===== src/rtl/packet_reduce.sv =====
// Streaming AND/OR/XOR reduction over a valid/ready packet of WIDTH-bit words.
// Optional sticky count-overflow flag enabled by defining PACKET_REDUCE_OVF_EN.
module packet_reduce #(
    parameter  int WIDTH     = 4,
    parameter  int MAX_WORDS = 16,
    localparam int CW        = $clog2(MAX_WORDS + 1)
) (
    input  logic             clk,
    input  logic             rst,
    input  logic             in_valid,
    output logic             in_ready,
    input  logic [WIDTH-1:0] in_data,
    input  logic             in_last,
    output logic             out_valid,
    input  logic             out_ready,
    output logic             out_and,
    output logic             out_nand,
    output logic             out_or,
    output logic             out_nor,
    output logic             out_xor,
    output logic             out_xnor,
`ifdef PACKET_REDUCE_OVF_EN
    output logic             out_ovf,
`endif
    output logic [CW-1:0]    out_count
);

    typedef enum logic [0:0] {
        ACCUM = 1'b0,
        HOLD  = 1'b1
    } state_t;

    localparam logic [CW-1:0] CNT_MAX  = CW'(MAX_WORDS);
    localparam logic [CW-1:0] CNT_ONE  = CW'(1);
    localparam logic [CW-1:0] CNT_ZERO = {CW{1'b0}};

    // Word-level reduction helpers.
    function automatic logic word_and(input logic [WIDTH-1:0] w);
        return &w;
    endfunction

    function automatic logic word_or(input logic [WIDTH-1:0] w);
        return |w;
    endfunction

    function automatic logic word_parity(input logic [WIDTH-1:0] w);
        return ^w;
    endfunction

    state_t          state_r;
    logic            acc_and_r;
    logic            acc_or_r;
    logic            acc_xor_r;
    logic [CW-1:0]   cnt_r;
    logic            in_ready_r;
    logic            out_valid_r;
    logic            take_s;
    logic            at_max_s;
    logic [CW-1:0]   cnt_next_s;
`ifdef PACKET_REDUCE_OVF_EN
    logic            acc_ovf_r;
`endif

    // Input acceptance and saturating count step.
    always_comb begin
        take_s     = 1'b0;
        at_max_s   = 1'b0;
        cnt_next_s = cnt_r;
        if (in_valid && in_ready_r) begin
            take_s = 1'b1;
        end else begin
            take_s = 1'b0;
        end
        if (cnt_r == CNT_MAX) begin
            at_max_s   = 1'b1;
            cnt_next_s = cnt_r;
        end else begin
            at_max_s   = 1'b0;
            cnt_next_s = cnt_r + CNT_ONE;
        end
    end

    // Packet FSM with accumulators and registered handshake flags.
    always_ff @(posedge clk) begin
        if (rst) begin
            state_r     <= ACCUM;
            acc_and_r   <= 1'b1;
            acc_or_r    <= 1'b0;
            acc_xor_r   <= 1'b0;
            cnt_r       <= CNT_ZERO;
            in_ready_r  <= 1'b1;
            out_valid_r <= 1'b0;
`ifdef PACKET_REDUCE_OVF_EN
            acc_ovf_r   <= 1'b0;
`endif
        end else begin
            case (state_r)
                ACCUM: begin
                    if (take_s) begin
                        acc_and_r <= acc_and_r & word_and(in_data);
                        acc_or_r  <= acc_or_r | word_or(in_data);
                        acc_xor_r <= acc_xor_r ^ word_parity(in_data);
                        cnt_r     <= cnt_next_s;
`ifdef PACKET_REDUCE_OVF_EN
                        acc_ovf_r <= acc_ovf_r | at_max_s;
`endif
                        if (in_last) begin
                            state_r     <= HOLD;
                            in_ready_r  <= 1'b0;
                            out_valid_r <= 1'b1;
                        end
                    end
                end
                HOLD: begin
                    // Result leaves; clear for the next packet, no same-cycle accept.
                    if (out_ready) begin
                        state_r     <= ACCUM;
                        acc_and_r   <= 1'b1;
                        acc_or_r    <= 1'b0;
                        acc_xor_r   <= 1'b0;
                        cnt_r       <= CNT_ZERO;
                        in_ready_r  <= 1'b1;
                        out_valid_r <= 1'b0;
`ifdef PACKET_REDUCE_OVF_EN
                        acc_ovf_r   <= 1'b0;
`endif
                    end
                end
                default: begin
                    state_r     <= ACCUM;
                    acc_and_r   <= 1'b1;
                    acc_or_r    <= 1'b0;
                    acc_xor_r   <= 1'b0;
                    cnt_r       <= CNT_ZERO;
                    in_ready_r  <= 1'b1;
                    out_valid_r <= 1'b0;
`ifdef PACKET_REDUCE_OVF_EN
                    acc_ovf_r   <= 1'b0;
`endif
                end
            endcase
        end
    end

    // A word presented while reset is asserted must never look accepted.
    assign in_ready  = in_ready_r & ~rst;
    assign out_valid = out_valid_r;
    assign out_and   = acc_and_r;
    assign out_nand  = ~acc_and_r;
    assign out_or    = acc_or_r;
    assign out_nor   = ~acc_or_r;
    assign out_xor   = acc_xor_r;
    assign out_xnor  = ~acc_xor_r;
    assign out_count = cnt_r;
`ifdef PACKET_REDUCE_OVF_EN
    assign out_ovf   = acc_ovf_r;
`endif

endmodule


===== config.mk =====
export PLATFORM = ihp-sg13g2
export DESIGN_NAME = packet_reduce
export DESIGN_NICKNAME = d
export VERILOG_FILES = /design/src/rtl/packet_reduce.sv
export SDC_FILE = /design/constraint.sdc
export NUM_CORES = 1
export LEC_CHECK = 0
export ABC_AREA = 1
export BUFFER_PORTS_ARGS = -buffer_cell sg13g2_buf_2
export CAP_MARGIN = 20
export CORE_AREA = 22 22 85 88
export DETAILED_ROUTE_END_ITERATION = 16
export DIE_AREA = 0 0 107 110
export PLACE_DENSITY_LB_ADDON = 0.2
export SETUP_SLACK_MARGIN = 0.5
export SYNTH_ARGS = -nofsm -noshare
export SYNTH_HDL_FRONTEND = slang
export SYNTH_SLANG_ARGS = --single-unit
export TNS_END_PERCENT = 30

===== constraint.sdc =====
create_clock -name clk -period 0.8 [get_ports clk]
set_input_delay 0.16 -clock clk [delete_from_list [all_inputs] [get_ports clk]]
set_output_delay 0.16 -clock clk [all_outputs]
set_load 0.01 [all_outputs]

==> flow_metrics.tcl, run 1 <==
set metrics [dict create \
    path_common_cell "nand2_2" \
    slew_headroom 0.9356 \
    skew_ns 0.0003871 \
    violations "setup timing" \
    hold_path_class "in2reg" \
    grt_max_degree 8 \
    crit_buf_inv 2 \
    clockRootBuffer "buf_2" \
    core_area_um2 4041 \
    rows 17 \
    dpl_cell_area_um2 1508 \
    wl_metal4_um 41 \
    synth_cell_types 15 \
    avgViaCountPerCell 4.629 \
    power_density_nw_per_um2 726.8 \
    fin_crit_ns 0.8513 \
    nets 150 \
    hold_viol 0 \
    antenna_left 0 \
    route.vias.total 648 \
    ys_ff_latch 11 \
    h-tree-depth 1 \
    crit_arrival_ns 0.90 \
    grt_pass1_vias 661 \
    gr-usage-metal4 0 \
    metal3_length_um 960 \
    critPathKind "reg2reg" \
    die_width_um 107 \
    die_y_um 110 \
    drc 0 \
    wl_per_cell_um 17.16 \
    setup_slack_ns -0.05133 \
    drt_wl_total_um 2403 \
    diodes 0 \
    clkSinkCount 11 \
    tns_ns -0.2500 \
    worstSetupStartpointType "flop" \
    min_period_over_period 1.064 \
    io_pins 22 \
    cts_buffers 3 \
    finalNonFillerCells 140 \
    gp_congestion 0.4763 \
    p_leak_nw 152.8 \
    fmax_mhz 1175 \
    drv_fanout 0 \
    status "finished with violations" \
    grt_setup_unrepaired "yes" \
    clockBufferDepth 2 \
    busiest_layer "Metal2" \
    worstSetupEndpointType "flop" \
    start_util 0.2789 \
    crit_slowest_cell "dfrbpq_2" \
    drt-pass1-iter-count 4 \
    crit_family "simple AND/OR/NAND/NOR gates" \
    io_buffer_count 21 \
    clk_latency_ns 0.17 \
    cp_max_fo 4 \
    drive_gt1_frac 0.3714 \
    antenna_found_initial 0 \
    grt_use_metal3 0.04363 \
    ys.warnings.count 1 \
    setup-violations-final 8 \
    final_area_um2 1744 \
    worstPathCellList "buf_4 -> nor2_2 -> nand3_1 -> nand2_2 -> inv_4 -> nand2_2 -> nand2_1 -> a21oi_1" \
    cts_tree "done" \
    fin_util 0.4315 \
    overflow 0 \
    peakVddDrop_uv 5644 \
    clkTransAtPathRegs_ns 0.07 \
    drt_iter0_markers 13 \
    total_power_mw 1.267 \
    place_hpwl_um 1977 \
    n_tap_cell 0 \
    max_slew.worst_pin.slew_ns 0.1614 \
    grt_pass1_wl_um 3780 \
    worst_hold_slack_ns 0.1585 \
    maxCapViolations 0 \
    place_ws_ns -0.03070 \
    area_growth_pct 54.75 \
    dp_cells 129 \
    max_stage_delay_ns 0.22 \
    design.die.area_um2 11770 \
    netlist_area_um2 1127 \
    synth_area_per_cell_um2 13.41 \
    metal2_usage 0.07843 \
    ys_seq_area_frac 0.4783 \
    grt_util_all_layers 0.02956 \
    netlist_instances 84 \
    wl_metal2_um 1401 \
    drv_slew 0 \
    critPathRequiredTime_ns 0.85 \
]
==> cells in the final DEF, fill, tap and decap left out <==
cell type  netlist  layout
a21oi_1         10       9
inv_4            2       4
inv_1           15      12
buf_2            0      21
a21o_1           2       2
buf_4            0       1
inv_2            0       2
buf_1            0      16
a21oi_2          0       1
nand3_1          6       6
dfrbpq_1        11       3
nor2_2           0       3
nand3b_1         2       2
nand2_1         14      12
nor2b_1          2       2
nor2_1           9       6
nand2b_1         2       2
tiehi            1      11
nor3_1           2       2
o21ai_1          3       3
nand2_2          3       5
dfrbpq_2         0       8
buf_8            0       7
==> flip-flops by register name (all words and copies together), names as in the netlist <==
signal      cells
out_count       5
out_or          1
out_valid       1
state_r         1
in_ready_r      1
out_and         1
out_xor         1
==> where the power goes <==
part | total [mW] | internal (mW) | switching, mW
Clock | 0.201 | 0.0790 | 0.122
Combinational | 0.255 | 0.141 | 0.114
Sequential | 0.811 | 0.786 | 0.0247
Total | 1.27 | 1.01 | 0.261
==> synthesized netlist by cell type <==
cell type | n | area [µm²]
a21o_1 | 2 | 25.40
a21oi_1 | 10 | 90.72
dfrbpq_1 | 11 | 538.9
inv_1 | 15 | 81.65
inv_4 | 2 | 21.77
nand2_1 | 14 | 101.6
nand2_2 | 3 | 32.66
nand2b_1 | 2 | 18.14
nand3_1 | 6 | 54.43
nand3b_1 | 2 | 25.40
nor2_1 | 9 | 65.32
nor2b_1 | 2 | 18.14
nor3_1 | 2 | 18.14
o21ai_1 | 3 | 27.22
tiehi | 1 | 7.258
==> layer usage <==
metal / vias up / part of all wire
Metal3: 6 / 0.40
Metal1: 372 / -
Metal2: 270 / 0.58
Metal4: 0 / 0.017
Metal5: - / 0
==> area by class of cell <==
cell class,instances,area [µm²]
fillers,262,2297
flip-flops and latches,11,553.4
multi-input cells,55,500.8
repair buffers,42,459.0
inverters,17,117.9
tie cells,11,79.83
clock buffers,3,27.22
clock inverters,1,5.443
==> repair_timing <==
action                     4_1_cts  5_1_grt
pin swaps                        4        5
hold buffers                     0        0
setup buffers                    4        3
setup endpoints to repair       24       24
gates resized for setup         12       13
==> cells by family (layout without fill, tap and decap cells) <==
logic type / after synthesis / count (layout) / share of synthesized area
AOI/OAI and AO/OA: 15 / 15 / 0.1272
DFF: 11 / 11 / 0.4783
buffers and inverters: 17 / 63 / 0.09179
and+or+nand+nor: 40 / 40 / 0.2963
other: 1 / 11 / 0.006441
==> final timing paths <==
check | from | endpoint | slack [ns] | cells after the start
setup reg to reg | state_r | out_count[4] | -0.05 | 8
setup / recovery | state_r | out_count[4] | -0.05 | 8
hold reg to reg | out_valid | out_valid | 0.32 | 1
hold / removal | rst | out_count[0] | 0.16 | 2
Note: power is estimated with default switching activity, not from simulation.
==> run 2, diff against run 1 <==
--- a/config.mk
+++ b/config.mk
@@ -12,6 +12,7 @@
 export DETAILED_ROUTE_END_ITERATION = 16
 export DIE_AREA = 0 0 107 110
 export PLACE_DENSITY_LB_ADDON = 0.2
+export RECOVER_POWER = 25
 export SETUP_SLACK_MARGIN = 0.5
 export SYNTH_ARGS = -nofsm -noshare
 export SYNTH_HDL_FRONTEND = slang
==> flow_metrics.tcl, run 2 (synthesis results as in run 1) <==
set metrics [dict create \
    io_pins 22 \
    cts_tree "done" \
    area_growth_pct 54.27 \
    crit_buf_inv 2 \
    worstSetupEndpointType "flop" \
    clockRootBuffer "buf_2" \
    grt_pass1_vias 661 \
    critPathKind "reg2reg" \
    gp_congestion 0.4763 \
    place_hpwl_um 1977 \
    antenna_found_initial 0 \
    grt_util_all_layers 0.02956 \
    start_util 0.2789 \
    max_stage_delay_ns 0.22 \
    hold_viol 0 \
    seqPwrFrac 0.640 \
    drv_slew 0 \
    metal3_length_um 962 \
    rows 17 \
    seqCellArea_um2 549.8 \
    drv_fanout 0 \
    final_common_cell "buf_2" \
    grt_pass1_wl_um 3780 \
    crit_family "simple AND/OR/NAND/NOR gates" \
    drc 0 \
    design.die.area_um2 11770 \
    tns_ns -0.2501 \
    peakVddDrop_uv 5644 \
    hold_path_class "in2reg" \
    fin_crit_ns 0.8513 \
    maxCapViolations 0 \
    fillers 265 \
    setup-violations-final 8 \
    clockBufferDepth 2 \
    total_power_mw 1.263 \
    wl_metal4_um 41 \
    overflow 0 \
    p_int_mw 1.002 \
    core_area_um2 4041 \
    worstPathCellList "buf_4 -> nor2_2 -> nand3_1 -> nand2_2 -> inv_4 -> nand2_2 -> nand2_1 -> a21oi_1" \
    critical_path_depth 8 \
    antenna_left 0 \
    worstRegToRegCells 8 \
    route.vias.total 648 \
    max_slew.worst_pin.slew_ns 0.1614 \
    clk_latency_ns 0.17 \
    slew_headroom 0.9356 \
    reg2reg_slack_ns -0.05 \
    r2r-end "out_count[4]" \
    crit_slowest_cell "dfrbpq_2" \
    cp-endpoint "out_count[4]" \
    wl_metal2_um 1400 \
    drt_wl_total_um 2404 \
    drive_gt1_frac 0.3500 \
    p_leak_nw 152.5 \
    layout_common_cells "buf_2, buf_1, inv_1, nand2_1, tiehi" \
    die_y_um 110 \
    multi_input_area_um2 500.8 \
    wl_per_cell_um 17.17 \
    critPathRequiredTime_ns 0.85 \
    clkSinkCount 11 \
    p_clk_frac 0.159 \
    die_width_um 107 \
    cts_buffers 3 \
    violations "setup timing" \
    swShare 0.2065 \
    status "finished with violations" \
    worstSetupStartpointType "flop" \
    drt-pass1-iter-count 4 \
    crit_start "state_r" \
    power_switching_mw 0.2609 \
    setup_slack_ns -0.05133 \
    h-tree-depth 1 \
    cp_max_fo 4 \
    largest_register_ffs 5 \
    worstReg2RegStart "state_r" \
    crit_arrival_ns 0.90 \
    fmax_mhz 1175 \
    pwr-share-comb 0.201 \
    io_buffer_count 21 \
    avgViaCountPerCell 4.629 \
    clkTransAtPathRegs_ns 0.07 \
    path_common_cell "nand2_2" \
    skew_ns 0.0004177 \
    power_density_nw_per_um2 726.7 \
    n_tap_cell 0 \
    grt_max_degree 8 \
    drt_iter0_markers 13 \
    diodes 0 \
    top_layer "Metal4" \
    nets 150 \
    min_period_over_period 1.064 \
    grt_setup_unrepaired "yes" \
]
## run 2: layout make-up
type                    instances  share of cell area
tie cells                      11             0.04593
inverters                      17             0.06785
flip-flops and latches         11              0.3163
multi-input cells              55              0.2881
repair buffers                 42              0.2630
clock inverters                 1            0.003132
clock buffers                   3             0.01566
## run 2: power by group through the flow
stage          clock, mW  combinational (mW)  sequential, mW
6_report           0.201               0.254           0.808
5_1_grt            0.233               0.283           0.809
4_1_cts            0.214               0.226           0.801
3_5_place_dp           0               0.194           0.811
3_3_place_gp           0               0.193           0.810
2_1_floorplan          0              0.0965           0.816
## run 2: worst min-delay path by stage
stage                   end  cells after the start  slack, ns       start
6_report       out_count[0]                      2       0.16         rst
5_1_grt             out_xor                      2       0.15         rst
4_1_cts        out_count[0]                      2       0.15         rst
3_5_place_dp      out_valid                      1       0.30   out_valid
3_3_place_gp     in_ready_r                      2       0.29  in_ready_r
2_1_floorplan  out_count[4]                      1       0.21         rst
## run 2: timing repair
action / CTS / global route
resized for setup: 12 / 13
hold buffers: 0 / 0
setup buffers: 4 / 3
pin swaps: 4 / 5
endpoints found under the setup margin: 24 / 24
## run 2: metrics by stage
stage                     instances    util  hold slack (ns)  setup slack [ns]  area [µm²]
after floorplan                  94       -           0.2127           0.01807        1214
after global placement          129  0.3731           0.2945          -0.01269        1508
after detailed placement        129  0.3731           0.3036          -0.03070        1508
after CTS                       137  0.4068           0.1539          -0.04720        1644
after global routing            140  0.4302           0.1535           -0.1306        1738
final                           140  0.4302           0.1586          -0.05133        1738
## run 2: layer usage
layer / global-route usage / vias to the layer above
Metal1: - / 372
Metal5: 0 / -
Metal4: 0 / 0
Metal2: 0.07843 / 270
Metal3: 0.04363 / 6
==> run 3, diff against run 2 <==
==> constraint.sdc (replaced) <==
create_clock -name clk -period 0.9 [get_ports clk]
set_input_delay 0.18 -clock clk [delete_from_list [all_inputs] [get_ports clk]]
set_output_delay 0.18 -clock clk [all_outputs]
set_load 0.01 [all_outputs]
==> flow_metrics.tcl, run 3 (synthesis results as in run 1) <==
set metrics [dict create \
    path_common_cell "nand2_2" \
    antenna_found_initial 0 \
    hold_viol 0 \
    die_y_um 110 \
    peakVddDrop_uv 4187 \
    clk_latency_ns 0.16 \
    status "finished with violations" \
    setup-violations-final 2 \
    fin_crit_ns 0.9293 \
    die_width_um 107 \
    metal3_length_um 866 \
    worstRegToRegCells 7 \
    drive_gt1_frac 0.3517 \
    drv_fanout 0 \
    cp_max_fo 6 \
    antenna_left 0 \
    clockBufferDepth 2 \
    finalNonFillerCells 145 \
    route.vias.total 669 \
    power_density_nw_per_um2 637.4 \
    area_growth_pct 59.26 \
    grt_util_all_layers 0.03190 \
    crit_buf_inv 2 \
    drc 0 \
    setup_slack_ns -0.02925 \
    rows 17 \
    seqCellArea_um2 555.2 \
    layout_common_cells "buf_1, buf_2, inv_1, nand2_1, tiehi" \
    cts_buffers 3 \
    crit_family "simple AND/OR/NAND/NOR gates" \
    nets 155 \
    violations "setup timing" \
    final_common_cell "buf_1" \
    maxCapViolations 0 \
    largest_register_ffs 5 \
    io_pins 22 \
    design.die.area_um2 11770 \
    fin_util 0.4441 \
    grt_max_degree 7 \
    critPathRequiredTime_ns 0.95 \
    overflow 0 \
    fmax_mhz 1076 \
    clkTransAtPathRegs_ns 0.06 \
    max_stage_delay_ns 0.23 \
    core_area_um2 4041 \
    grt_pass1_vias 665 \
    worstSetupEndpointType "flop" \
    crit_slowest_cell "dfrbpq_2" \
    io_buffer_count 21 \
    multi_input_area_um2 509.8 \
    start_util 0.2789 \
    p_leak_nw 149.8 \
    wl_per_cell_um 18.68 \
    clkSinkCount 11 \
    crit_arrival_ns 0.98 \
    diodes 0 \
    fillers 262 \
    drv_slew 0 \
    wl_metal2_um 1761 \
    n_tap_cell 0 \
    place_hpwl_um 1871 \
    skew_ns 0.0004141 \
    slew_headroom 0.9453 \
    clockRootBuffer "buf_2" \
    grt_setup_unrepaired "yes" \
    gp_congestion 0.4758 \
    avgViaCountPerCell 4.614 \
    grt_pass1_wl_um 4053 \
    drt_wl_total_um 2708 \
    hold_path_class "in2reg" \
    wl_metal4_um 80 \
    h-tree-depth 1 \
    dp_cells 118 \
    cts_tree "done" \
    critical_path_depth 7 \
    hold_depth 2 \
    drt-pass1-iter-count 4 \
    critPathKind "reg2reg" \
    worstPathCellList "inv_4 -> nand3_1 -> nand2_2 -> nand2_2 -> buf_1 -> o21ai_1 -> a21oi_2" \
    drt_iter0_markers 33 \
    worstSetupStartpointType "flop" \
    min_period_over_period 1.033 \
    max_slew.worst_pin.slew_ns 0.1371 \
]
run 3: routing by layer:
metal | up-vias | GRT usage | share of wire
Metal1 | 384 | - | -
Metal5 | - | 0 | 0
Metal3 | 21 | 0.04140 | 0.32
Metal4 | 0 | 0 | 0.030
Metal2 | 264 | 0.09191 | 0.65
run 3: area by class of cell:
cell class	instances	area share
multi-input cells	55	0.2841
clock inverters	1	0.003033
inverters	17	0.06572
repair buffers	47	0.2781
clock buffers	3	0.01517
flip-flops and latches	11	0.3094
tie cells	11	0.04449
run 3: stage by stage:
stage | power, mW | TNS (ns) | hold WS [ns] | setup WS (ns) | area [µm²]
after floorplan | 0.8095 | 0 | 0.2327 | 0.1181 | 1207
after CTS | 1.086 | 0 | 0.1688 | 0.03822 | 1626
after global routing | 1.201 | -0.6626 | 0.1730 | -0.1324 | 1794
after detailed placement | 0.8810 | 0 | 0.3007 | 0.02246 | 1419
after global placement | 0.8810 | 0 | 0.3010 | 0.03110 | 1419
final | 1.144 | -0.04499 | 0.1716 | -0.02925 | 1794
run 3: what timing repair did:
item | in CTS | in global routing
hold buffers | 0 | 0
pin swaps | 4 | 3
resized for setup | 9 | 22
endpoints found under the setup margin | 24 | 24
setup buffers | 21 | 2
hold endpoints to repair | 0 | 0
run 3: path summary, 6_finish.rpt:
| path | startpoint | endpoint | slack, ns |
|---|---|---|---|
| max | state_r | out_count[1] | -0.03 |
| min | rst | state_r | 0.17 |
| max reg2reg | state_r | out_count[1] | -0.03 |
| min reg2reg | out_valid | out_valid | 0.32 |
run 3: where the power goes:
group | switching [mW] | internal [mW]
clock | 0.101 | 0.0700
combinational | 0.115 | 0.134
sequential | 0.0248 | 0.699
